## src/rtl/weapons_pkg.sv

```systemverilog
// weapons_pkg: definitions shared by the weapons-path blocks.
//   MODE_ATTACK    ship mode encoding in which shots may be issued
//   fc_state_t     fire_control sequencer states
//   AMMO_W_DEFAULT default width of the ammo count and rate buses
package weapons_pkg;

  localparam int AMMO_W_DEFAULT = 9;

  localparam logic [3:0] MODE_ATTACK = 4'b0010;

  typedef enum logic [1:0] {
    FC_IDLE  = 2'd0,
    FC_SHOOT = 2'd1,
    FC_COOL  = 2'd2
  } fc_state_t;

endpackage

```

## src/rtl/fire_control_cooldown_timer.sv

```systemverilog
// cooldown_timer: 8-bit load/decrement counter.
//   clk, rst  clock and asynchronous active-high reset
//   load      load count with load_val (has priority over decrementing)
//   load_val  value to load
//   done      count has reached zero
// The counter holds at zero once it gets there, so done stays asserted
// until the next load.
module cooldown_timer (
  input  logic       clk,
  input  logic       rst,
  input  logic       load,
  input  logic [7:0] load_val,
  output logic       done
);

  logic [7:0] count;

  always_ff @(posedge clk or posedge rst) begin
    if (rst) begin
      count <= 8'd0;
    end else if (load) begin
      count <= load_val;
    end else if (count != 8'd0) begin
      count <= count - 8'd1;
    end
  end

  assign done = (count == 8'd0);

endmodule

```

## src/rtl/fire_control.sv

```systemverilog
// fire_control: trigger-to-weapon sequencer.
// Turns the level trigger into one-cycle fire strobes with a latched
// per-shot rate, gated by attack mode, ammo sufficiency and a cooldown.
//   clk, rst     clock, asynchronous active-high reset
//   mode         ship mode (attack = MODE_ATTACK)
//   trigger      level trigger from the pilot console
//   burst_sel    1 = burst of BURST_LEN shots (burst builds only)
//   ammo         current ammo count from the weapons stage
//   rate         requested rounds per shot
//   fire         one-cycle shot strobe
//   fire_rate    rounds per shot, latched on an accepted press
//   busy         sequencer is in SHOOT or COOL
//   error        one-cycle pulse on a rejected press or aborted burst
//   shots_fired  wrapping count of issued shots
// Build option: define FIRE_CONTROL_BURST_EN to enable burst sequencing;
// without it burst_sel is ignored and every press yields at most one shot.
// Handshake: none; trigger is a level, a press is its rising edge, and
// presses seen while busy are dropped without error.
module fire_control
  import weapons_pkg::*;
#(
  parameter int AMMO_W    = weapons_pkg::AMMO_W_DEFAULT,
  parameter int COOLDOWN  = 8,
  parameter int BURST_LEN = 3
) (
  input  logic              clk,
  input  logic              rst,
  input  logic [3:0]        mode,
  input  logic              trigger,
  input  logic              burst_sel,
  input  logic [AMMO_W-1:0] ammo,
  input  logic [AMMO_W-1:0] rate,
  output logic              fire,
  output logic [AMMO_W-1:0] fire_rate,
  output logic              busy,
  output logic              error,
  output logic [7:0]        shots_fired
);

  localparam logic [7:0] COOL_LOAD = 8'(COOLDOWN - 1);

  fc_state_t         state, state_next;
  logic              trig_q;
  logic              press;
  logic [AMMO_W-1:0] eff_rate;
  logic              attack;
  logic              legal;
  logic              accept;
  logic              error_next;
  logic              timer_load;
  logic              timer_done;
  logic              has_more;

  // trig_q resets high so a trigger already held at reset release is
  // not mistaken for a fresh press.
  assign press    = trigger & ~trig_q;
  assign eff_rate = (rate == '0) ? AMMO_W'(1) : rate;
  assign attack   = (mode == MODE_ATTACK);
  assign legal    = attack && (ammo != '0) && (ammo >= eff_rate);

`ifdef FIRE_CONTROL_BURST_EN
  localparam logic [3:0] REMAIN_LOAD = 4'(BURST_LEN - 1);

  logic [3:0] remaining, remaining_next;

  assign has_more = (remaining != 4'd0);

  always_ff @(posedge clk or posedge rst) begin
    if (rst) remaining <= 4'd0;
    else     remaining <= remaining_next;
  end
`else
  localparam int UNUSED_BURST_LEN = BURST_LEN;

  logic unused_burst_sel;

  assign unused_burst_sel = burst_sel;
  assign has_more         = 1'b0;
`endif

  cooldown_timer u_cooldown_timer (
    .clk      (clk),
    .rst      (rst),
    .load     (timer_load),
    .load_val (COOL_LOAD),
    .done     (timer_done)
  );

  always_comb begin
    state_next = state;
    accept     = 1'b0;
    error_next = 1'b0;
    timer_load = 1'b0;
`ifdef FIRE_CONTROL_BURST_EN
    remaining_next = remaining;
`endif
    case (state)
      FC_IDLE: begin
        if (press) begin
          if (legal) begin
            state_next = FC_SHOOT;
            accept     = 1'b1;
`ifdef FIRE_CONTROL_BURST_EN
            remaining_next = burst_sel ? REMAIN_LOAD : 4'd0;
`endif
          end else begin
            error_next = 1'b1;
          end
        end
      end
      FC_SHOOT: begin
        state_next = FC_COOL;
        timer_load = 1'b1;
      end
      FC_COOL: begin
        if (timer_done) begin
          if (has_more && legal) begin
            state_next = FC_SHOOT;
`ifdef FIRE_CONTROL_BURST_EN
            remaining_next = remaining - 4'd1;
`endif
          end else begin
            state_next = FC_IDLE;
            // Leaving attack mode ends a burst quietly; running out of
            // ammo while still in attack mode is reported.
            error_next = has_more && attack;
`ifdef FIRE_CONTROL_BURST_EN
            remaining_next = 4'd0;
`endif
          end
        end
      end
      default: state_next = FC_IDLE;
    endcase
  end

  // Outputs are registered from next-state decisions so each lands in the
  // cycle the sequencer actually occupies the corresponding state.
  always_ff @(posedge clk or posedge rst) begin
    if (rst) begin
      state       <= FC_IDLE;
      trig_q      <= 1'b1;
      fire        <= 1'b0;
      fire_rate   <= '0;
      busy        <= 1'b0;
      error       <= 1'b0;
      shots_fired <= 8'd0;
    end else begin
      state  <= state_next;
      trig_q <= trigger;
      fire   <= (state_next == FC_SHOOT);
      busy   <= (state_next != FC_IDLE);
      error  <= error_next;
      if (accept) fire_rate <= eff_rate;
      if (state == FC_SHOOT) shots_fired <= shots_fired + 8'd1;
    end
  end

endmodule

```

## config.mk

```make
export PLATFORM = ihp-sg13g2
export DESIGN_NAME = fire_control
export DESIGN_NICKNAME = d
export VERILOG_FILES = /design/src/rtl/weapons_pkg.sv /design/src/rtl/fire_control_cooldown_timer.sv /design/src/rtl/fire_control.sv
export SDC_FILE = /design/constraint.sdc
export NUM_CORES = 1
export LEC_CHECK = 0
export BUFFER_PORTS_ARGS = -buffer_cell sg13g2_buf_2
export CORE_UTILIZATION = 35
export DETAILED_ROUTE_END_ITERATION = 7
export PLACE_DENSITY = 0.7
export SLEW_MARGIN = 40
export SYNTH_ARGS = -nofsm -noshare
export SYNTH_HDL_FRONTEND = slang
export SYNTH_SLANG_ARGS = --single-unit
```

## constraint.sdc

```tcl
create_clock -name clk -period 1.78 [get_ports clk]
set_clock_uncertainty 0.05 [all_clocks]
set_input_delay 0.445 -clock clk [delete_from_list [all_inputs] [get_ports clk]]
set_output_delay 0.445 -clock clk [all_outputs]
set_load 0.01 [all_outputs]
```

# Word-level counts from Yosys, hierarchy flattened
# Index checks and enable logic that the tools add are counted.
[classes]
addsub = 2
magnitude_cmp = 1
n_eq_ne = 4
muxes = 14
bitwise = 2
n_reduce_logical = 9
[op_table]
columns = ["op", "n"]
rows = [
  ["8-bit two-way mux", 2],
  ["9-bit >= comparator", 1],
  ["9-bit logical NOT", 1],
  ["9-bit two-way mux", 1],
  ["9-bit nonzero test", 1],
  ["8-bit by 1-bit adder with 8-bit output (second input constant)", 1],
  ["8-bit logical NOT", 1],
  ["8-bit nonzero test", 1],
  ["8-bit by 1-bit subtractor with 8-bit output (second input constant)", 1],
  ["1-bit two-way mux", 7],
  ["2-bit two-way mux", 3],
  ["2-bit one-hot mux with 3 select lines", 1],
  ["2-bit by 1-bit == test with 1-bit output (second input constant)", 2],
  ["4-bit by 2-bit == test with 1-bit output (second input constant)", 1],
  ["2-bit nonzero test", 2],
  ["2-bit == test (second input constant)", 1],
  ["1-bit logical AND", 2],
  ["2-bit logical NOT", 1],
  ["1-bit AND", 1],
  ["1-bit inverter", 1],
]
[word_totals]
reg_bits = 31
input_bits = 26
word_cells = 40

# Depth between registers and ports, before layout
# Gate-level depths: netlist of the first run.
[depth]
depth_word = 8
mapped_depth = 7

# Hierarchy
# From an unflattened synthesis of the first run, not the netlist that was laid out.
[hier_totals]
cells_unflattened = 155
area_unflattened_um2 = 2808.7
[modules_own_cells]
columns = ["mod", "n_inst", "cells_per_inst", "area_per_inst_um2", "seq_area_each_um2"]
rows = [
  ["fire_control", 1, 100, 1945.0, 1077.8],
  ["cooldown_timer", 1, 55, 863.6, 391.9],
]

# Worst setup path before layout of the first run
# OpenSTA, ideal clock, no wires.
[synth_path]
path_kind = "in2reg"
startpoint = "input port rate[8]"
endpoint = "register fire_rate[0]"
t_arrival_ns = 1.261
t_required_ns = 1.608
path_slack_ns = 0.347
path_stages = 7
path_cell_list = "nor4_1 > a21o_2 > a22oi_1 > o21ai_1 > a21o_2 > buf_8 > mux2_1"
[synth_between]
elab_chain_len = 7
[synth_rtl]
columns = ["element", "line", "source"]
rows = [
  ["start: declaration", "fire_control.sv:32", "input logic [AMMO_W-1:0] rate,"],
  ["9-bit logical NOT", "fire_control.sv:57", "assign eff_rate = (rate == '0) ? AMMO_W'(1) : rate;"],
  ["9-bit two-way mux (*)", "fire_control.sv:57", ""],
  ["9-bit >= comparator", "fire_control.sv:59", "assign legal = attack && (ammo != '0) && (ammo >= eff_rate);"],
  ["1-bit logical AND", "fire_control.sv:59", ""],
  ["1-bit two-way mux", "fire_control.sv:100", "if (legal) begin"],
  ["1-bit two-way mux", "fire_control.sv:99", "if (press) begin"],
  ["1-bit two-way mux", "fire_control.sv:97", "case (state)"],
  ["end signal: assignment", "fire_control.sv:154", "if (accept) fire_rate <= eff_rate;"],
  ["end: declaration", "fire_control.sv:34", "output logic [AMMO_W-1:0] fire_rate,"],
]
# Mark *: on every way between the ends. The rest lies on a longest branch, timed or not.
# A chain may end at the register's enable or synchronous reset.

# Worst setup path in the final report of the first run
[layout_path]
startpoint = "input port rate[8]"
endpoint = "register fire_rate[3]"
# Same word-level chain as after synthesis.

==> results of run 1 <==
-- metal layers --
metal   track usage [%]  vias to the layer above
Metal1                -                      615
Metal4                0                        0
Metal3             7.96                       17
Metal5                0                        -
Metal2             10.9                      485
-- Yosys cell counts --
cell,count
nor2_2,1
a22oi_1,1
or4_1,2
dfrbpq_1,30
xor2_1,4
nand2b_1,9
nand2_1,11
mux2_2,1
buf_8,1
xnor2_1,9
inv_1,11
a221oi_1,2
nand3_1,5
nor2b_1,3
nor4_1,5
or2_1,2
nor2b_2,1
nor2_1,10
mux2_1,8
and3_2,1
o21ai_1,4
or3_1,1
nor3_1,4
nand3b_1,2
a21o_2,2
a21o_1,2
a21oi_1,7
-- power breakdown --
| part | internal [µW] | switching (µW) |
|---|---|---|
| combinational | 115 | 103 |
| clock | 187 | 146 |
| sequential | 1050 | 39.5 |
| total | 1350 | 288 |
-- worst reg2reg max path, stage by stage, from the launching register on --
cell and delay (ns):
dfrbpq_1 0.21, nor2b_2 0.20, and3_2 0.20, nand3_1 0.15, nor2_2 0.11, nand3_1 0.11
xnor2_1 0.10
-- cells in the final DEF (no fill, tap or decap), drive strengths merged --
master,instances
nor2,11
nor2b,4
mux2,9
and3,1
dfrbpq,30
nor3,4
nand3,5
or2,2
nor4,5
o21ai,4
buf,58
a221oi,2
a21o,4
nand2b,9
or3,1
a21oi,7
xor2,4
inv,13
or4,2
xnor2,9
a22oi,1
nand2,11
nand3b,2
-- final cells by class --
type                       count  area, µm²
multi-input combinational     97       1070
inverter                      11       59.9
fill                         432       3960
clock inverter                 2       10.9
timing repair buffer          49        452
sequential                    30       1470
clock buffer                   9        131
-- stage by stage --
step / util, % / worst slack [ns] / power, µW / std cells / instance area (µm²)
floorplan: - / 0.347 / 1230 / 139 / 2620
global placement: 42.7 / 0.0839 / 1310 / 187 / 3050
detailed placement: 42.7 / 0.0757 / 1320 / 187 / 3050
CTS: 44.6 / 0.305 / 1650 / 198 / 3190
global route: 44.6 / 0.221 / 1720 / 198 / 3190
finish: 44.6 / 0.299 / 1640 / 198 / 3190
-- registers in the layout, summed over array words and instances (netlist names) --
name / cells
u_cooldown_timer.count: 8
busy: 1
fire: 1
error: 1
fire_rate: 9
shots_fired: 8
state: 1
trig_q: 1
-- worst paths after layout --
check                           slack (ns)                         to  cells past startpoint
worst max-delay path                  0.30               fire_rate[3]                      8
worst min-delay path                  0.23             shots_fired[7]                      1
max in group asynchronous             0.90  u_cooldown_timer.count[6]                      3
min in group asynchronous             0.53  u_cooldown_timer.count[0]                      2
worst min register to register        0.23             shots_fired[7]                      1
worst max register to register        0.52             shots_fired[7]                      6
-- logic make-up (layout without fill, tap and decap cells) --
kind of cell	after synthesis	in the layout	synth area share (%)
DFF	30	30	56.1
and+or+nand+nor	57	57	19.8
muxes	9	9	6.30
xor gates and xnor gates	13	13	7.20
buffers and inverters	12	71	3.19
AOI/OAI and AO/OA	18	18	7.41
==> results by group, run 1 <==
Clocking
  • Sink Count: 30
  • CTS tree: built
  • Post-cts repair resize count: 0
  • TritonCTS buffer count: 9
  • Clock Pin Slew Worst Setup and Hold Paths: approximately 0.030 ns
  • CTS Hold Buffers Added: 0
  • Setup Buffers After CTS: 0
  • # H-tree levels: 3
  • Worst skew pair latency: 0.21 ns
  • CTS Buffer Depth: 2
  • CTS root buffer: buf_4

Routing
  • Pre-antenna DRT Iters: 4
  • Post-route ant nets: 0
  • Metal3 WL: between 2 and 2.5 mm
  • Vias post-DR: between 1,000 and 1,500
  • Initial DRC Count: about 110
  • WL Metal2: between 2 and 2.5 mm
  • Top routing layer used: Metal4
  • Total wire length: around 4.7 mm
  • Metal4 wire length: around 79 µm
  • Mean routed wirelength per cell: approximately 24 µm
  • Vias per cell: between 5 and 6
  • DRC Markers: 0

Layout
  • Layout cell share with drive strength beyond 1: ~30%
  • ANT cells: 0
  • Area Overhead vs Synth: 21.7%
  • Nets: around 220

STA
  • Max Freq: slightly below 700 MHz
  • Final setup fails: 0
  • Fin. max-slew vios: 0
  • Fin crit share: between 80 and 90%
  • Hold Fails Final Rpt: 0
  • Least-Margin Pin Slew: 0.186 ns
  • Worst slew margin: between 90% and 100%
  • Setup Total Neg Slack: 0 ns
  • Max-fanout violation count: 0
  • Hold slack: about 0.23 ns
  • Unrepaired setup endpoints after global routing: false
  • Crit path time final: between 1 and 1.5 ns

Run status
  • Status: completed

Worst setup path
  • Crit start category: primary input
  • CP max stage delay: about 0.18 ns
  • Critical path type: primary input to flip-flop
  • CP top delay family: compound AO/OA/AOI/OAI gates
  • Worst Path Required: 1.83 ns
  • CP Capture Type: flip-flop
  • CP Cell Sequence: buf_2 > nor4_1 > a21o_2 > a22oi_1 > o21ai_1 > a21o_2 > buf_8 > mux2_1
  • CP most frequent cell: a21o_2
  • Worst setup path startpoint: rate[8]
  • Slowest CP cell: nor4_1
  • Crit-path max FO: 8
  • Worst R2R Start: fire
  • Buf/Inv on CP: 2
  • Arrival @ worst endpoint: about 1.5 ns

Placement
  • Placer Congestion: 0.566
  • Port Buffers: 44
  • HPWL after DPL: roughly 3.8 mm

Floorplan
  • Row cnt: 22
  • Initial Utilization: between 30% and 40%
  • Die ar.: around 15,000 µm²
  • # Taps: 0
  • Core area: a little over 7000 µm²
  • Die width: roughly 120 µm
  • Boundary pin count: 46
  • Height of the die: between 100 and 150 µm

Synth
  • Syn Nets: ~170
  • Average size of a mapped cell: around 19 µm²
  • Distinct cells, synth: 27
  • Sequential element share of the synthesized area: a little under three fifths
  • Seq cells post-synth: 30
  • Post-synth top area cell: dfrbpq_1
  • Mapped Area: roughly 2600 µm²
  • YS warnings: 1
  • Synth top area cells: dfrbpq_1, mux2_1, xnor2_1
  • Yosys top cell area share: about 56%
  • Cell count after synthesis: 139

Hold path
  • Beginning of the worst hold path: shots_fired[7]
  • Hold Path Class: flip-flop to flip-flop

GRT
  • Grt total ovfl: 0
  • Largest net degree at the start of global routing: 9
  • First-pass GRT wire length: 7.35 mm
  • Gr usage total: between 4 and 5%
  • Antenna violations before repair: 0
  • Number of global-route vias before repair: about 1,200

Power
  • Power Density: around 500 nW/µm²
  • Leak Pwr: roughly 0.26 µW
  • Worst IR Drop VDD: between 2 and 3 mV

Flow run
  • Maximum Capacitance Violations: 0
Power figures use the tool's default switching activity.
==> run 2: changes to the inputs <==
--- a/config.mk
+++ b/config.mk
@@ -8,7 +8,7 @@
 export BUFFER_PORTS_ARGS = -buffer_cell sg13g2_buf_2
 export CORE_UTILIZATION = 35
 export DETAILED_ROUTE_END_ITERATION = 7
-export PLACE_DENSITY = 0.7
+export PLACE_DENSITY = 0.72
 export SLEW_MARGIN = 40
 export SYNTH_ARGS = -nofsm -noshare
 export SYNTH_HDL_FRONTEND = slang
==> constraint.sdc (replaced) <==
create_clock -name clk -period 1.3 [get_ports clk]
set_clock_uncertainty 0.05 [all_clocks]
set_input_delay 0.325 -clock clk [delete_from_list [all_inputs] [get_ports clk]]
set_output_delay 0.325 -clock clk [all_outputs]
set_load 0.01 [all_outputs]
==> run 2 against run 1 <==
Clock-buffer cell count stayed put. Critical path type unchanged. Flip-flop and latch count stayed put. Via count is 4.4% higher. Largest cell class unchanged. Clock power is 38% higher. Final cell count is 15% higher. Die area stayed put. Routed wire length is 4.1% higher.
==> results by group, run 2 (synthesis results as in run 1) <==
STA
  • Max-fanout violation count: 0
  • Least-Margin Pin Slew: 0.208 ns
  • Fin. max-slew vios: 0
  • Worst slew margin: about 92%
  • Crit path time final: ~1.3 ns
  • Max Freq: ~790 MHz
  • Hold Fails Final Rpt: 0
  • Unrepaired setup endpoints after global routing: false
  • Hold slack: around 0.18 ns
  • Fin crit share: ~97%
  • Final setup fails: 0

Routing
  • Metal4 wire length: around 34 µm
  • Metal3 WL: roughly 2.2 mm
  • Post-route ant nets: 0
  • DRC Markers: 0
  • WL Metal2: approximately 2.6 mm
  • Vias per cell: 5.14
  • Initial DRC Count: 31
  • Pre-antenna DRT Iters: 4
  • Total wire length: 4.86 mm
  • Vias post-DR: 1,166
  • Mean routed wirelength per cell: 21.4 µm

Layout
  • Layout Utilization: between 40% and 50%
  • FILL cells: roughly 430
  • Commonest non-fill, non-tap cells in the layout: buf_2, dfrbpq_1, buf_1
  • Area of the multi-input gates: 1090 µm²
  • Biggest register: fire_rate
  • Area Overhead vs Synth: 31.4%
  • Post-layout instance area: about 3400 µm²
  • Largest regs: fire_rate: 9 flops, shots_fired: 8 flops, u_cooldown_timer.count: 8 flops
  • ANT cells: 0
  • Max FFs per register: 9
  • Nets: roughly 250
  • Most common cell after layout, fill and taps aside: buf_2
  • Layout cell share with drive strength beyond 1: ~29%
  • Storage cell area: roughly 1500 µm²

GRT
  • First-pass GRT wire length: 8.14 mm
  • Gr usage total: 5.02%
  • Antenna violations before repair: 0
  • Largest net degree at the start of global routing: 9
  • Number of global-route vias before repair: ~1,400
  • Grt total ovfl: 0

Clocking
  • Worst skew pair latency: between 0.2 and 0.25 ns
  • CTS root buffer: buf_4
  • Sink Count: 30
  • TritonCTS buffer count: 9
  • Clock Pin Slew Worst Setup and Hold Paths: around 0.030 ns
  • CTS tree: built
  • CTS Buffer Depth: 2
  • # H-tree levels: 3

Worst setup path
  • Worst R2R Start: fire
  • R2R cell count: 6
  • Crit-path max FO: 7
  • Crit start category: primary input
  • Reg2reg end: shots_fired[7]
  • CP Capture Type: flip-flop
  • R2R setup slack: roughly 0.14 ns
  • Worst setup path startpoint: rate[5]
  • Critical path type: primary input to flip-flop
  • Worst Path Required: between 1 and 1.5 ns
  • Arrival @ worst endpoint: roughly 1.3 ns

Floorplan
  • Die width: around 120 µm
  • Boundary pin count: 46
  • Row cnt: 22
  • # Taps: 0
  • Die ar.: 14,800 µm²
  • Initial Utilization: 36.7%
  • Core area: 7150 µm²
  • Height of the die: roughly 120 µm

Hold path
  • Beginning of the worst hold path: trigger
  • Hold Crit Depth: 2
  • Min-Delay Endpoint: trig_q
  • Hold Path Class: primary input to flip-flop

Flow run
  • Maximum Capacitance Violations: 0

Placement
  • HPWL after DPL: 4.09 mm
  • Port Buffers: between 40 and 50
  • Placer Congestion: approximately 0.56
  • Post-placement cell area: ~3300 µm²

Power
  • Total power: approximately 2300 µW
  • Worst IR Drop VDD: 5.84 mV
  • Leak Pwr: approximately 0.25 µW
  • Power Density: 659 nW/µm²

Run status
  • Status: completed
-- run 2: per-stage QoR --
step	cells	setup TNS [ns]	setup slack (ns)
CTS	225	0	0.00352
floorplan	139	0	0.00503
detailed placement	214	-2.10	-0.225
finish	227	0	0.0345
global placement	214	-1.82	-0.198
global route	227	0	0.00469
-- run 2: worst max-delay path by stage --
stage,end,slack [ns],cells after the start
4_1_cts,fire_rate[0],0.004,8
2_1_floorplan,fire_rate[0],0.005,7
5_1_grt,fire_rate[0],0.005,8
6_report,fire_rate[0],0.03,8
3_3_place_gp,fire_rate[1],-0.20,8
3_5_place_dp,fire_rate[4],-0.22,8
-- run 2: repair_timing --
action | 4_1_cts | 5_1_grt
setup buffers | 0 | 2
setup endpoints to repair | 0 | 7
hold buffers | 0 | 0
gates resized for setup | 0 | 1
-- run 2: final cells by class --
type / instances / share of cell area [%]
repair buffers: 78 / 19.8
clock buffers: 9 / 3.80
multi-input cells: 97 / 31.6
flip-flops and latches: 30 / 42.7
clock inverters: 2 / 0.316
inverters: 11 / 1.74
-- run 2: power by group --
group	internal [µW]	switching, µW
combinational	172	146
sequential	1430	56.9
clock	257	201
total	1860	404
-- run 2: critical path, stage by stage --
cell	delay [ns]
buf_2	0.07
nor4_2	0.14
a21o_2	0.14
a22oi_1	0.06
o21ai_1	0.15
a21o_2	0.18
buf_8	0.09
mux2_1	0.15
-- run 2: per-layer routing --
layer | vias to the layer above | share of wire [%] | GRT usage, %
Metal1 | 675 | - | -
Metal2 | 485 | 53 | 12.1
Metal3 | 6 | 46 | 8.38
Metal4 | 0 | 0.70 | 0
Metal5 | - | 0 | 0
